**config.mk**
```make
export PLATFORM = ihp-sg13g2
export DESIGN_NAME = uart_cmd_sync_ctrl
export DESIGN_NICKNAME = d
export VERILOG_FILES = /design/src/rtl/uart_cmd_sync_ctrl.sv
export SDC_FILE = /design/constraint.sdc
export NUM_CORES = 1
export LEC_CHECK = 0
export BUFFER_PORTS_ARGS = -buffer_cell sg13g2_buf_4
export CELL_PAD_IN_SITES_DETAIL_PLACEMENT = 1
export CELL_PAD_IN_SITES_GLOBAL_PLACEMENT = 1
export CORE_MARGIN = 17
export CORE_UTILIZATION = 32
export CTS_CLUSTER_DIAMETER = 100
export CTS_CLUSTER_SIZE = 4
export DETAILED_ROUTE_END_ITERATION = 8
export PLACE_DENSITY_LB_ADDON = 0.1
export SYNTH_ARGS = -nofsm -noshare
export SYNTH_HDL_FRONTEND = slang
export SYNTH_SLANG_ARGS = --single-unit
```
**constraint.sdc**
```tcl
create_clock -name i_clk -period 2.6 [get_ports i_clk]
set_input_delay 0.26 -clock i_clk [delete_from_list [all_inputs] [get_ports i_clk]]
set_output_delay 0.26 -clock i_clk [all_outputs]
set_load 0.03 [all_outputs]
```
**src/rtl/uart_cmd_sync_ctrl.sv**
```systemverilog
// Decodes LF-terminated ASCII commands from uart_rx and gates N_CH PPS-sync enables with edge counts.
// Latency: LF accepted at t -> cmd_ok/cmd_err pulse, enable and edge-select update at t+1; PPS edge -> enable clear in 4 cycles.
// Backpressure: none; every i_rx_den strobe is consumed in the cycle it arrives.
module uart_cmd_sync_ctrl #(
  parameter int N_CH     = 2,
  parameter int ARG_W    = 16,
  parameter int MAX_LEN  = 16,
  parameter int EDGE_RST = 0
) (
  input  logic            i_clk,
  input  logic            i_res,
  input  logic [7:0]      i_rx_data,
  input  logic            i_rx_den,
  input  logic [N_CH-1:0] i_pps,
  output logic [N_CH-1:0] o_pps_sync_en,
  output logic            o_edge_sel,
  output logic            o_cmd_ok,
  output logic            o_cmd_err
);

  localparam int LEN_W = $clog2(MAX_LEN + 1);
  localparam int EXT_W = ARG_W + 4;

  localparam logic [7:0] C_LF = 8'h0A;
  localparam logic [7:0] C_CR = 8'h0D;
  localparam logic [7:0] C_SP = 8'h20;
  localparam logic [7:0] C_0  = 8'h30;
  localparam logic [7:0] C_1  = 8'h31;
  localparam logic [7:0] C_9  = 8'h39;
  localparam logic [7:0] C_C  = 8'h63;
  localparam logic [7:0] C_E  = 8'h65;
  localparam logic [7:0] C_S  = 8'h73;
  localparam logic [7:0] C_X  = 8'h78;

  typedef enum logic [2:0] {
    S_CMD0, S_CMD1, S_CH, S_SP, S_ARG, S_EDGE, S_END, S_ERR
  } state_t;

  state_t            state_q, state_d;
  logic [3:0]        ch_q, ch_d;
  logic [ARG_W-1:0]  acc_q, acc_d;
  logic              have_dig_q, have_dig_d;
  logic              is_sx_q, is_sx_d;
  logic              edge_val_q, edge_val_d;
  logic [LEN_W-1:0]  len_q, len_d;
  logic [N_CH-1:0]   en_q, en_d;
  logic [ARG_W-1:0]  rem_q [N_CH];
  logic [ARG_W-1:0]  rem_d [N_CH];
  logic [2:0]        sr_q [N_CH];
  logic [2:0]        sr_d [N_CH];
  logic [N_CH-1:0]   edge_q, edge_d;
  logic              edge_sel_q, edge_sel_d;
  logic              ok_q, ok_d;
  logic              err_q, err_d;

  // Command execution strobes produced by the parser on an accepted LF
  logic              arm_vld;
  logic [3:0]        arm_ch;
  logic [ARG_W-1:0]  arm_n;
  logic              sx_vld;
  logic              es_vld;
  logic              es_val;

  logic              is_digit;
  logic [3:0]        dig;
  logic [EXT_W-1:0]  acc_ext;

  assign is_digit = (i_rx_data >= C_0) && (i_rx_data <= C_9);
  assign dig      = i_rx_data[3:0];
  assign acc_ext  = EXT_W'(acc_q) * EXT_W'(10) + EXT_W'(dig);

  // Line parser: advances one step per received byte, CR is invisible, LF executes or rejects
  always_comb begin
    state_d    = state_q;
    ch_d       = ch_q;
    acc_d      = acc_q;
    have_dig_d = have_dig_q;
    is_sx_d    = is_sx_q;
    edge_val_d = edge_val_q;
    len_d      = len_q;
    err_d      = 1'b0;
    arm_vld    = 1'b0;
    arm_ch     = 4'd0;
    arm_n      = ARG_W'(1);
    sx_vld     = 1'b0;
    es_vld     = 1'b0;
    es_val     = edge_val_q;
    if (i_rx_den && (i_rx_data != C_CR)) begin
      if (i_rx_data == C_LF) begin
        state_d = S_CMD0;
        len_d   = '0;
        case (state_q)
          S_CMD0: ;  // empty line is silently dropped
          S_CH: arm_vld = 1'b1;
          S_SP: begin
            arm_vld = 1'b1;
            arm_ch  = ch_q;
          end
          S_ARG: begin
            if (have_dig_q) begin
              arm_vld = 1'b1;
              arm_ch  = ch_q;
              arm_n   = acc_q;
            end else begin
              err_d = 1'b1;
            end
          end
          S_END: begin
            sx_vld = is_sx_q;
            es_vld = !is_sx_q;
          end
          default: err_d = 1'b1;
        endcase
      end else if (len_q == LEN_W'(MAX_LEN)) begin
        // one byte past the limit poisons the rest of the line
        state_d = S_ERR;
      end else begin
        len_d = len_q + LEN_W'(1);
        case (state_q)
          S_CMD0: state_d = (i_rx_data == C_S) ? S_CMD1 : S_ERR;
          S_CMD1: begin
            if (i_rx_data == C_C) begin
              state_d = S_CH;
            end else if (i_rx_data == C_X) begin
              state_d = S_END;
              is_sx_d = 1'b1;
            end else if (i_rx_data == C_E) begin
              state_d = S_EDGE;
              is_sx_d = 1'b0;
            end else begin
              state_d = S_ERR;
            end
          end
          S_CH: begin
            if (is_digit && (int'(dig) < N_CH)) begin
              ch_d    = dig;
              state_d = S_SP;
            end else begin
              state_d = S_ERR;
            end
          end
          S_SP: begin
            if (i_rx_data == C_SP) begin
              acc_d      = '0;
              have_dig_d = 1'b0;
              state_d    = S_ARG;
            end else begin
              state_d = S_ERR;
            end
          end
          S_ARG: begin
            if (is_digit && (acc_ext <= EXT_W'({ARG_W{1'b1}}))) begin
              acc_d      = acc_ext[ARG_W-1:0];
              have_dig_d = 1'b1;
            end else begin
              state_d = S_ERR;
            end
          end
          S_EDGE: begin
            if ((i_rx_data == C_0) || (i_rx_data == C_1)) begin
              edge_val_d = i_rx_data[0];
              state_d    = S_END;
            end else begin
              state_d = S_ERR;
            end
          end
          default: state_d = S_ERR;
        endcase
      end
    end
    ok_d = arm_vld || sx_vld || es_vld;
  end

  // Per-channel PPS synchroniser, edge detector and enable/remaining-count update
  always_comb begin
    edge_sel_d = es_vld ? es_val : edge_sel_q;
    for (int k = 0; k < N_CH; k++) begin
      sr_d[k]   = {sr_q[k][1:0], i_pps[k]};
      edge_d[k] = edge_sel_q ? (sr_q[k][2:1] == 2'b01) : (sr_q[k][2:1] == 2'b10);
      en_d[k]   = en_q[k];
      rem_d[k]  = rem_q[k];
      if (arm_vld && (int'(arm_ch) == k)) begin
        en_d[k]  = 1'b1;
        rem_d[k] = arm_n;
      end else if (sx_vld) begin
        en_d[k]  = 1'b0;
        rem_d[k] = '0;
      end else if (edge_q[k] && en_q[k]) begin
        if (rem_q[k] == ARG_W'(1)) begin
          en_d[k]  = 1'b0;
          rem_d[k] = '0;
        end else if (rem_q[k] != '0) begin
          rem_d[k] = rem_q[k] - ARG_W'(1);
        end
      end
    end
  end

  // State register for parser, channels and registered outputs
  always_ff @(posedge i_clk) begin
    if (i_res) begin
      state_q    <= S_CMD0;
      ch_q       <= '0;
      acc_q      <= '0;
      have_dig_q <= 1'b0;
      is_sx_q    <= 1'b0;
      edge_val_q <= 1'b0;
      len_q      <= '0;
      en_q       <= '0;
      rem_q      <= '{default: '0};
      sr_q       <= '{default: '0};
      edge_q     <= '0;
      edge_sel_q <= (EDGE_RST != 0);
      ok_q       <= 1'b0;
      err_q      <= 1'b0;
    end else begin
      state_q    <= state_d;
      ch_q       <= ch_d;
      acc_q      <= acc_d;
      have_dig_q <= have_dig_d;
      is_sx_q    <= is_sx_d;
      edge_val_q <= edge_val_d;
      len_q      <= len_d;
      en_q       <= en_d;
      rem_q      <= rem_d;
      sr_q       <= sr_d;
      edge_q     <= edge_d;
      edge_sel_q <= edge_sel_d;
      ok_q       <= ok_d;
      err_q      <= err_d;
    end
  end

  assign o_pps_sync_en = en_q;
  assign o_edge_sel    = edge_sel_q;
  assign o_cmd_ok      = ok_q;
  assign o_cmd_err     = err_q;

endmodule

```
After elaboration in Yosys (flattened, before gate mapping)
Index checks and enable logic that the tools add are counted.
W data, S select, Z words.
{"block": "word_totals", "regBits": 76, "input_bits": 13, "out_inout_bits": 5, "elab_cells": 155}
{"block": "classes", "addsub": 4, "n_mul": 1, "magnitude_cmp": 4, "n_eq_ne": 27, "muxes": 61, "bitwise": 4, "n_reduce_logical": 37}
{"operator": "$mux W16", "count": 16}
{"operator": "$eq A16 B1 Y1 const B", "count": 2}
{"operator": "$eq A8 B7 Y1 const B", "count": 4}
{"operator": "$pmux W16 S2", "count": 1}
{"operator": "$reduce_bool A16 Y1", "count": 2}
{"operator": "$sub A16 B1 Y16 const B", "count": 2}
{"operator": "$mux W1", "count": 25}
{"operator": "$eq A8 B6 Y1 const B", "count": 3}
{"operator": "$add A20 B4 Y20", "count": 1}
{"operator": "$le A20 B16 Y1 const B", "count": 1}
{"operator": "$mul A16 B3 Y19 const B", "count": 1}
{"operator": "$mux W3", "count": 6}
{"operator": "$pmux W3 S6", "count": 1}
{"operator": "$mux W4", "count": 3}
{"operator": "$reduce_and A2 Y1", "count": 6}
{"operator": "$reduce_and A6 Y1", "count": 2}
{"operator": "$reduce_bool A3 Y1", "count": 4}
{"operator": "$mux W5", "count": 2}
{"operator": "$reduce_and A5 Y1", "count": 2}
{"operator": "$eq A3 B3 Y1 const B", "count": 3}
{"operator": "$eq A8 B4 Y1 const B", "count": 1}
{"operator": "$ge A8 B6 Y1 const B", "count": 1}
{"operator": "$le A8 B6 Y1 const B", "count": 1}
{"operator": "$logic_and A1 B1 Y1", "count": 8}
{"operator": "24 further kinds", "count": 40}

Logic depth before layout (Yosys ltp)
Gate-level depths: netlist of the first run.
{"block": "logic_depth", "ltp_word": 8, "mapped_depth": 15, "ltp_nobuf": 10}

Worst setup path after synthesis of the first run
OpenSTA, ideal clock, no wires.
{"block": "synth_path", "path_kind": "register to register", "startpoint": "reg acc_q[6]", "endpoint": "reg acc_q[10]", "setup_time_ns": 0.122, "t_arrival_ns": 2.003, "required_time_ns": 2.478, "slack_ns": 0.475, "path_stages_with_launch": 15, "path_buffers": 4, "period_less_slack_ns": 2.125, "cell_sequence": "dfrbpq_1 -> buf_16 -> xor2_1 -> or3_2 -> nand3_1 -> buf_4 -> a21o_1 -> a221oi_1 -> xnor2_1 -> a22oi_1 -> or4_1 -> a221oi_1 -> buf_8 -> buf_16 -> mux2_1"}
{"block": "synth_via", "elab_chain_cells": 6, "elab_cells_between_ends": 8, "cone_classes": "add/sub (1); mul (1); order compare (1); eq/ne (1); mux (2); reduce/logical (2)"}
{"element": "from (decl)", "line_no": "41", "rtl": "logic [ARG_W-1:0] acc_q, acc_d;"}
{"element": "from (signal assigned)", "line_no": "204", "rtl": "acc_q <= '0;"}
{"element": "from (signal assigned)", "line_no": "219", "rtl": "acc_q <= acc_d;"}
{"element": "$mul A16 B3 Y19 (*)", "line_no": "70", "rtl": "assign acc_ext = EXT_W'(acc_q) * EXT_W'(10) + EXT_W'(dig);"}
{"element": "$add A20 B4 Y20 (*)", "line_no": "70"}
{"element": "$le A20 B16 Y1", "line_no": "152", "rtl": "if (is_digit && (acc_ext <= EXT_W'({ARG_W{1'b1}}))) begin"}
{"element": "$logic_and A1 B1 Y1", "line_no": "152"}
{"element": "$ne A2 B2 Y1 (no line)"}
{"element": "$reduce_and A6 Y1 (no line)"}
Mark *: on every way between the ends. The rest lies on a longest branch, timed or not. The select of a mux whose other input is x is not followed.
A chain may end at the register's enable or synchronous reset.

Worst setup path in the final report of the first run
{"block": "layout_path", "startpoint": "reg acc_q[7]", "endpoint": "reg acc_q[15]"}
Same word-level chain as after synthesis.

==> results.toml, run 1 <==
[global_route]
grt_max_degree = 17
antenna_found_initial = 0
overflow = 0
grt_pass1_wl_um = 41300
grt_pass1_vias = 6150
grt_usage_pct = 7.47

[min_path]
holdCritPathClass = "primary input to flop"

[outcome]
status = "finished with violations"
violations = "fanout limit"

[flow_run]
cap_viol_max_count = 0

[final_layout]
drive_above_1_share_pct = 5.83
diodes = 0
fin_nets = 938
fin_util_pct = 37.1
stdcell_area_mm2 = 0.0124
area_growth_pct = 14.1

[floorplan]
die_w_um = 218
io-pin-count = 18
well_tap_count = 0
die-area_mm2 = 0.0476
die_h_um = 218
core_mm2 = 0.0334
initial_core_util_pct = 32.5
rows = 48

[critical_path]
cp_max_fo = 6
worstSetupStartpointType = "flop"
cpPeakStageDelay_ns = 0.28
cp_top_family = "compound AO/OA/AOI/OAI gates"
cp_slowest_cell = "dfrbpq_1"
endpoint_kind = "flop"
critical_path_arrival_ns = 2.63
path_buf_inv = 2
r2r_setup_slack_ns = 0.14
crit_type = "flop to flop"
required_ns = 2.78
path_cells = "xor2_1, xnor2_1, and2_1, a21o_1, a221oi_1, xnor2_1, a22oi_1, or4_1, a221oi_1, buf_2, buf_1, mux2_1"

[routing]
dr_total_vias = 5719
firstDrtPassIters = 4
routed_wl_um = 26100
drt_iter0_markers = 275
ant_nets = 0
via_per_inst = 6.17
drc = 0
wl_per_cell_um = 28.1

[clock_network]
cts_buffers = 17
clkLatencyLatePin_ns = 0.30
ctsRootBufferMaster = "buf_8"
cts_tree = "done"
clock_path_buffers = 2
htree_levels = 4
clk_pin_slew_worst_paths_ns = 0.03
clock_sinks = 76

[synth]
synthMuxAreaShare_pct = 3.84
synth_cell_types = 35
synthXorXnorAreaFrac_pct = 7.49
yosys.area_share.simple_pct = 30.9
synth_top_area_cell = "dfrbpq_1"
synth_top_area_share_pct = 34.3
yosysWarnings = 1
syn_area_per_cell_um2 = 13.6
syn_inst = 797
synth_commonest_cells = "nor2_1 (94), dfrbpq_1 (76), nand2_1 (62)"
yosysSeqAreaShare_pct = 34.3
synth.most_common_cell = "nor2_1"
synth_area_leaders = "dfrbpq_1 (34%), nor2_1 (6.3%), xnor2_1 (4.9%)"
synth-compound-area-share_pct = 15.4
synth_comb_area_leader = "simple AND/OR/NAND/NOR gates"
synth_ff_type = "dfrbpq_1"
ys_ff_latch = 76
syn_area_mm2 = 0.0109

[sta]
fin_skew_ns = 0.00522
setup_violations = 0
drv_fanout = 1
clock.fmax_mhz = 407
slew_violations = 0
slew_headroom_pct = 85.0
final_hold_viol_count = 0
finalCriticalPeriod_ns = 2.46
period_share_pct = 94.5
worst_pin_slew_ns = 0.377

[power]
p_per_area_mw_per_mm2 = 247
p_leak_nw = 1280
vdd_drop_max_mv = 3.78
total_power_mw = 3.06

[placement]
port-buffer-count = 17
dp_hpwl_um = 20900
postPlaceCellArea_mm2 = 0.0115
gp_congestion = 0.464
-- final cells by class --
cell class,instances,area (um2)
sequential,76,3720
fill,2472,21000
clock buffer,17,749
clock inverter,4,21.8
tie,76,552
inverter,32,174
multi-input combinational,620,6270
timing repair buffer,102,894
-- logic make-up after synthesis --
logic type / Yosys count
other cells: 1
flops: 76
simple gates: 380
compound gates: 161
buf+inv: 100
xor+xnor: 56
mux: 23
-- final timing paths --
path / start / to / cells past startpoint
worst max-delay path: acc_q[7] / acc_q[15] / 12
worst min-delay path: i_pps[1] / sr_d[1] / 2
worst max register to register: acc_q[7] / acc_q[15] / 12
worst min register to register: sr_d[4] / sr_d[5] / 1
-- placed cells by master, fill, tap and decap left out, drive strengths merged, types with 8 or more instances in the layout --
master / n
a221oi: 12
nand3: 40
a22oi: 42
or3: 8
nor3: 52
and2: 22
inv: 36
a21oi: 51
nand2: 62
nor2: 95
dfrbpq: 76
o21ai: 36
or2: 9
nor2b: 21
a21o: 20
tiehi: 76
xor2: 19
nand4: 18
nand2b: 21
buf: 119
nor4: 13
xnor2: 37
mux2: 23
-- timing repair --
| item | in CTS | in global routing |
|---|---|---|
| hold buffers | 0 | 0 |
| endpoints found under the setup margin | 0 | 20 |
| setup buffers | 0 | 6 |
| gates resized for setup | 0 | 5 |
-- state kept, by name, summed over array words and instances, names as in the netlist --
| register | count |
|---|---|
| o_pps_sync_en | 2 |
| o_cmd_ok | 1 |
| o_cmd_err | 1 |
| ch_q | 4 |
| edge_q | 2 |
| state_q | 3 |
| edge_val_q | 1 |
| sr_q | 2 |
| o_edge_sel | 1 |
| rem_q | 32 |
| is_sx_q | 1 |
| acc_q | 16 |
| sr_d | 4 |
| have_dig_q | 1 |
| len_q | 5 |
-- routing by layer --
| layer | global-route usage [%] | share of wire, % | wire (um) | vias up |
|---|---|---|---|---|
| Metal1 | - | - | - | 3010 |
| Metal3 | 11.5 | 43 | 11200 | 85 |
| Metal5 | 0 | 0 | 0 | - |
| Metal4 | 0.0184 | 3.2 | 838 | 0 |
| Metal2 | 19.1 | 54 | 14100 | 2624 |
-- per-stage QoR --
stage / hold slack (ns) / std cells / worst slack [ns] / TNS, ns
2_1_floorplan: 0.246 / 872 / 0.475 / 0
3_3_place_gp: 0.248 / 900 / 0.0615 / 0
3_5_place_dp: 0.254 / 900 / 0.0824 / 0
4_1_cts: 0.0822 / 921 / 0.0681 / 0
5_1_grt: 0.0658 / 927 / -0.0290 / -0.106
6_report: 0.113 / 927 / 0.143 / 0
-- report_power, final --
| part | internal, mW | switching, mW |
|---|---|---|
| sequential | 1.60 | 0.00912 |
| clock | 0.924 | 0.415 |
| combinational | 0.0380 | 0.0732 |
-- worst reg2reg max path, delay by kind of cell, from the launching register on --
kind                   cells  stage delay (ns)
buffers and inverters      2             0.28
multiplexers               1             0.19
XOR/XNOR                   3             0.59
AND/OR/NAND/NOR            2             0.37
flip-flops                 1             0.28
AO/OA/AOI/OAI              4             0.63
Power figures use the tool's default switching activity.
==> inputs of run 2 (changes only) <==
--- a/config.mk
+++ b/config.mk
@@ -14,6 +14,7 @@
 export CTS_CLUSTER_SIZE = 4
 export DETAILED_ROUTE_END_ITERATION = 8
 export PLACE_DENSITY_LB_ADDON = 0.1
+export SLEW_MARGIN = 15
 export SYNTH_ARGS = -nofsm -noshare
 export SYNTH_HDL_FRONTEND = slang
 export SYNTH_SLANG_ARGS = --single-unit
==> constraint.sdc (replaced) <==
create_clock -name i_clk -period 2.8 [get_ports i_clk]
set_input_delay 0.28 -clock i_clk [delete_from_list [all_inputs] [get_ports i_clk]]
set_output_delay 0.28 -clock i_clk [all_outputs]
set_load 0.03 [all_outputs]
==> results.toml, run 2 (synthesis results as in run 1) <==
[sta]
drv_fanout = 1
setup_violations = 0
finalCriticalPeriod_ns = 2.50
final_hold_viol_count = 0
slew_violations = 0
fin_setup_tns_ns = 0
fin_skew_ns = 0.0227
rsz0062_at_grt = "false"
slew_headroom_pct = 82.0
worst_pin_slew_ns = 0.451
clock.fmax_mhz = 401
period_share_pct = 89.1
finalWorstSetupSlack_ns = 0.305

[floorplan]
well_tap_count = 0
io-pin-count = 18
die-area_mm2 = 0.0476
die_w_um = 218
die_h_um = 218
core_mm2 = 0.0334
initial_core_util_pct = 32.5
rows = 48

[power]
power_switching_mw = 0.468
p_clk_share_pct = 44.0
p_leak_nw = 1280
switching_share_pct = 16.5
p_comb_share_pct = 3.6
internal-power_mw = 2.38
vdd_drop_max_mv = 4.73
p_per_area_mw_per_mm2 = 231
seqPwrFrac_pct = 52.4

[final_layout]
top_register = "rem_q"
final_common_cell = "nor2_1"
fin_nets = 932
largestRegisters = "rem_q (32), acc_q (16), len_q (5)"
drive_above_1_share_pct = 5.43
fillCellCount = 2482
area_growth_pct = 13.6
diodes = 0
largest_reg_flops = 32
final_cell_mix = "nor2_1 (94), dfrbpq_1 (76), tiehi (76), buf_1 (67), nand2_1 (62)"

[routing]
ant_nets = 0
drc = 0
routed_wl_um = 25700
dr_total_vias = 5798
wl_metal2_um = 14300
wl_per_cell_um = 28.0
drt_iter0_markers = 251
via_per_inst = 6.30
wl_metal4_um = 460
wl_metal3_um = 10900
firstDrtPassIters = 4

[critical_path]
crit_type = "flop to flop"
cp_slowest_cell = "a221oi_1"
path_cells = "buf_2, or3_1, a21oi_1, a221oi_1, buf_1, mux2_1, or4_1, nor4_2, nand3_1, nor2_2, a221oi_1, buf_2, buf_4, mux2_1"
cp_max_fo = 7
path_buf_inv = 4
cpPeakStageDelay_ns = 0.31
required_ns = 2.97
worstSetupStartpointType = "flop"
cp_top_family = "simple AND/OR/NAND/NOR gates"
endpoint_kind = "flop"
critical_path_arrival_ns = 2.67

[placement]
dp_hpwl_um = 20600
port-buffer-count = 17
gp_congestion = 0.459
dp_slack_ns = 0.121

[clock_network]
post-cts-setup-buffers = 0
ctsRootBufferMaster = "buf_8"
clkLatencyLatePin_ns = 0.31
clock_path_buffers = 2
cts_resized = 0
clock_sinks = 76
cts_buffers = 17
clk_pin_slew_worst_paths_ns = 0.03
htree_levels = 4
cts_tree = "done"
postCtsHoldBufs = 0

[min_path]
holdCritPathClass = "primary input to flop"

[global_route]
grt_pass1_wl_um = 40400
grt_pass1_vias = 5929
grt_usage_pct = 7.28
antenna_found_initial = 0
grt_max_degree = 17
overflow = 0

[flow_run]
cap_viol_max_count = 0

[outcome]
violations = "fanout limit"
status = "finished with violations"
-- run 2: changes by cell type in the layout (fill, tap and decap cells not counted), sizes merged --
cell  previous run  this run
buf            119       113
-- run 2: path summary, 6_finish.rpt --
path,start,endpoint,slack (ns),cells past startpoint
setup / recovery,acc_q[8],acc_q[1],0.30,14
hold reg to reg,sr_d[1],sr_d[2],0.26,1
hold / removal,i_pps[0],sr_d[4],0.13,2
setup reg to reg,acc_q[8],acc_q[1],0.30,14
-- run 2: layer usage --
layer | part of all wire [%] | global-route usage [%]
Metal5 | 0.18 | 0
Metal4 | 1.8 | 0.111
Metal3 | 43 | 11.2
Metal2 | 56 | 18.7
-- run 2: power by group through the flow --
stage / clock (mW) / sequential [mW] / combinational [mW]
final: 1.25 / 1.49 / 0.103
after global routing: 1.33 / 1.49 / 0.116
after CTS: 1.28 / 1.49 / 0.102
after detailed placement: 0 / 1.51 / 0.101
after global placement: 0 / 1.50 / 0.0988
after floorplan: 0 / 1.50 / 0.0740
-- run 2: cell type report --
type / count / area [um2] / share of cell area (%)
clock inverters: 4 / 21.8 / 0.177
clock buffers: 17 / 749 / 6.08
repair buffers: 96 / 853 / 6.91
flip-flops and latches: 76 / 3720 / 30.2
multi-input cells: 620 / 6260 / 50.8
inverters: 32 / 174 / 1.41
tie cells: 76 / 552 / 4.47
-- run 2: stage by stage --
stage	util, %	instances	cell area (um2)	total power [mW]	hold WS (ns)
5_1_grt	37.0	921	12300	2.94	0.0828
4_1_cts	36.9	917	12300	2.87	0.101
3_5_place_dp	34.6	896	11500	1.61	0.254
3_3_place_gp	34.6	896	11500	1.60	0.251
2_1_floorplan	-	872	11400	1.57	0.246
6_report	37.0	921	12300	2.85	0.128
==> inputs of run 3 (changes only) <==
--- a/config.mk
+++ b/config.mk
@@ -13,7 +13,7 @@
 export CTS_CLUSTER_DIAMETER = 100
 export CTS_CLUSTER_SIZE = 4
 export DETAILED_ROUTE_END_ITERATION = 8
-export PLACE_DENSITY_LB_ADDON = 0.1
+export PLACE_DENSITY = 0.68
 export SLEW_MARGIN = 15
 export SYNTH_ARGS = -nofsm -noshare
 export SYNTH_HDL_FRONTEND = slang
==> results.toml, run 3 (synthesis results as in run 1) <==
[outcome]
status = "finished with violations"
violations = "fanout limit"

[sta]
drv_fanout = 1
final_hold_viol_count = 0
rsz0062_at_grt = "false"
fin_skew_ns = 0.00530
finalCriticalPeriod_ns = 2.54
period_share_pct = 90.9
setup_violations = 0
slew_violations = 0
slew_headroom_pct = 84.8
fin_setup_tns_ns = 0
worst_pin_slew_ns = 0.382
finalWorstSetupSlack_ns = 0.256
clock.fmax_mhz = 393

[floorplan]
core_mm2 = 0.0334
rows = 48
die_h_um = 218
die_w_um = 218
io-pin-count = 18
initial_core_util_pct = 32.5
die-area_mm2 = 0.0476
well_tap_count = 0

[final_layout]
area_growth_pct = 13.4
diodes = 0
drive_above_1_share_pct = 5.01
multi_input_area_mm2 = 0.00626
final_cell_mix = "nor2_1 (94), dfrbpq_1 (76), tiehi (76), buf_1 (69), nand2_1 (62)"
fin_nets = 930
largest_reg_flops = 32
regArea_mm2 = 0.00372
fillCellCount = 2461
final_common_cell = "nor2_1"
top_register = "rem_q"
largestRegisters = "rem_q (32), acc_q (16), len_q (5)"

[critical_path]
required_ns = 2.98
r2r_setup_slack_ns = 0.26
critical_path_arrival_ns = 2.72
cp_top_family = "compound AO/OA/AOI/OAI gates"
cp_slowest_cell = "dfrbpq_1"
cp_max_fo = 8
cp_common_cell = "a21oi_1"
cpPeakStageDelay_ns = 0.23
path_buf_inv = 4
crit_type = "flop to flop"
worstSetupStartpointType = "flop"
endpoint_kind = "flop"
path_cells = "buf_1, inv_1, a221oi_1, buf_2, and2_1, a21oi_1, a21oi_1, a21o_1, a21oi_1, xnor2_1, a221oi_1, buf_2, mux2_1"

[min_path]
holdCritPathClass = "primary input to flop"

[clock_network]
clock_path_buffers = 2
cts_buffers = 17
clk_pin_slew_worst_paths_ns = 0.03
ctsRootBufferMaster = "buf_8"
postCtsHoldBufs = 0
htree_levels = 4
clock_sinks = 76
clkLatencyLatePin_ns = 0.30
cts_tree = "done"

[routing]
routed_wl_um = 23200
drc = 0
drt_iter0_markers = 228
firstDrtPassIters = 4
dr_total_vias = 5613
ant_nets = 0
wl_per_cell_um = 25.2
via_per_inst = 6.11

[placement]
dp_hpwl_um = 18400
gp_congestion = 0.490
dp_slack_ns = 0.0706
port-buffer-count = 17

[power]
power_switching_mw = 0.447
p_per_area_mw_per_mm2 = 230
p_comb_share_pct = 3.5
seqPwrFrac_pct = 52.8
p_leak_nw = 1280
switching_share_pct = 15.8
internal-power_mw = 2.38
vdd_drop_max_mv = 7.24
p_clk_share_pct = 43.7

[global_route]
grt_pass1_wl_um = 37300
antenna_found_initial = 0
grt_usage_pct = 6.66
grt_max_degree = 17
grt_pass1_vias = 5957
overflow = 0

[flow_run]
cap_viol_max_count = 0
[run 3: cell types whose count changed in the layout (fill, tap and decap cells not counted)]
cell | before | now
buf_2 | 10 | 7
buf_1 | 67 | 69
buf_4 | 19 | 18
[run 3: final timing paths]
kind / start / endpoint / depth (start not counted)
max: acc_q[4] / acc_q[6] / 13
min: i_pps[0] / sr_d[4] / 2
max reg2reg: acc_q[4] / acc_q[6] / 13
min reg2reg: sr_d[4] / sr_d[5] / 1
[run 3: routing by layer]
layer | wire, um | GRT usage (%)
Metal4 | 489 | 0
Metal5 | 0 | 0
Metal2 | 12400 | 16.6
Metal3 | 10300 | 10.7
[run 3: worst register-to-register path, delay by kind of cell, from the launching register on]
kind | cells | stage delay, ns
compound gates | 6 | 0.99
xor+xnor | 1 | 0.19
buf+inv | 4 | 0.69
flops | 1 | 0.23
mux | 1 | 0.20
simple gates | 1 | 0.13
[run 3: area by class of cell]
| type | instances | area share, % |
|---|---|---|
| multi-input cells | 620 | 50.9 |
| tie cells | 76 | 4.48 |
| clock buffers | 17 | 6.09 |
| flip-flops and latches | 76 | 30.3 |
| clock inverters | 4 | 0.177 |
| inverters | 32 | 1.42 |
| repair buffers | 94 | 6.71 |
[run 3: stage by stage]
stage                     area [um2]  power (mW)  std cells  hold slack (ns)  util [%]
after floorplan                11400        1.57        872            0.246         -
after global placement         11500        1.60        891            0.248      34.4
after detailed placement       11500        1.60        891            0.255      34.4
after CTS                      12200        2.85        912            0.110      36.7
after global routing           12300        2.91        919            0.103      36.9
final                          12300        2.82        919            0.134      36.9
[run 3: power groups by stage]
stage	combinational [mW]	clock, mW	sequential [mW]
floorplan	0.0740	0	1.50
global placement	0.0972	0	1.51
detailed placement	0.0979	0	1.50
CTS	0.0982	1.26	1.49
global route	0.114	1.31	1.49
finish	0.0982	1.23	1.49
[run 3: what timing repair did]
action | in CTS | in global routing
gates resized for setup | 0 | 1
hold endpoints to repair | 0 | 0
setup endpoints to repair | 0 | 20
setup buffers | 0 | 7
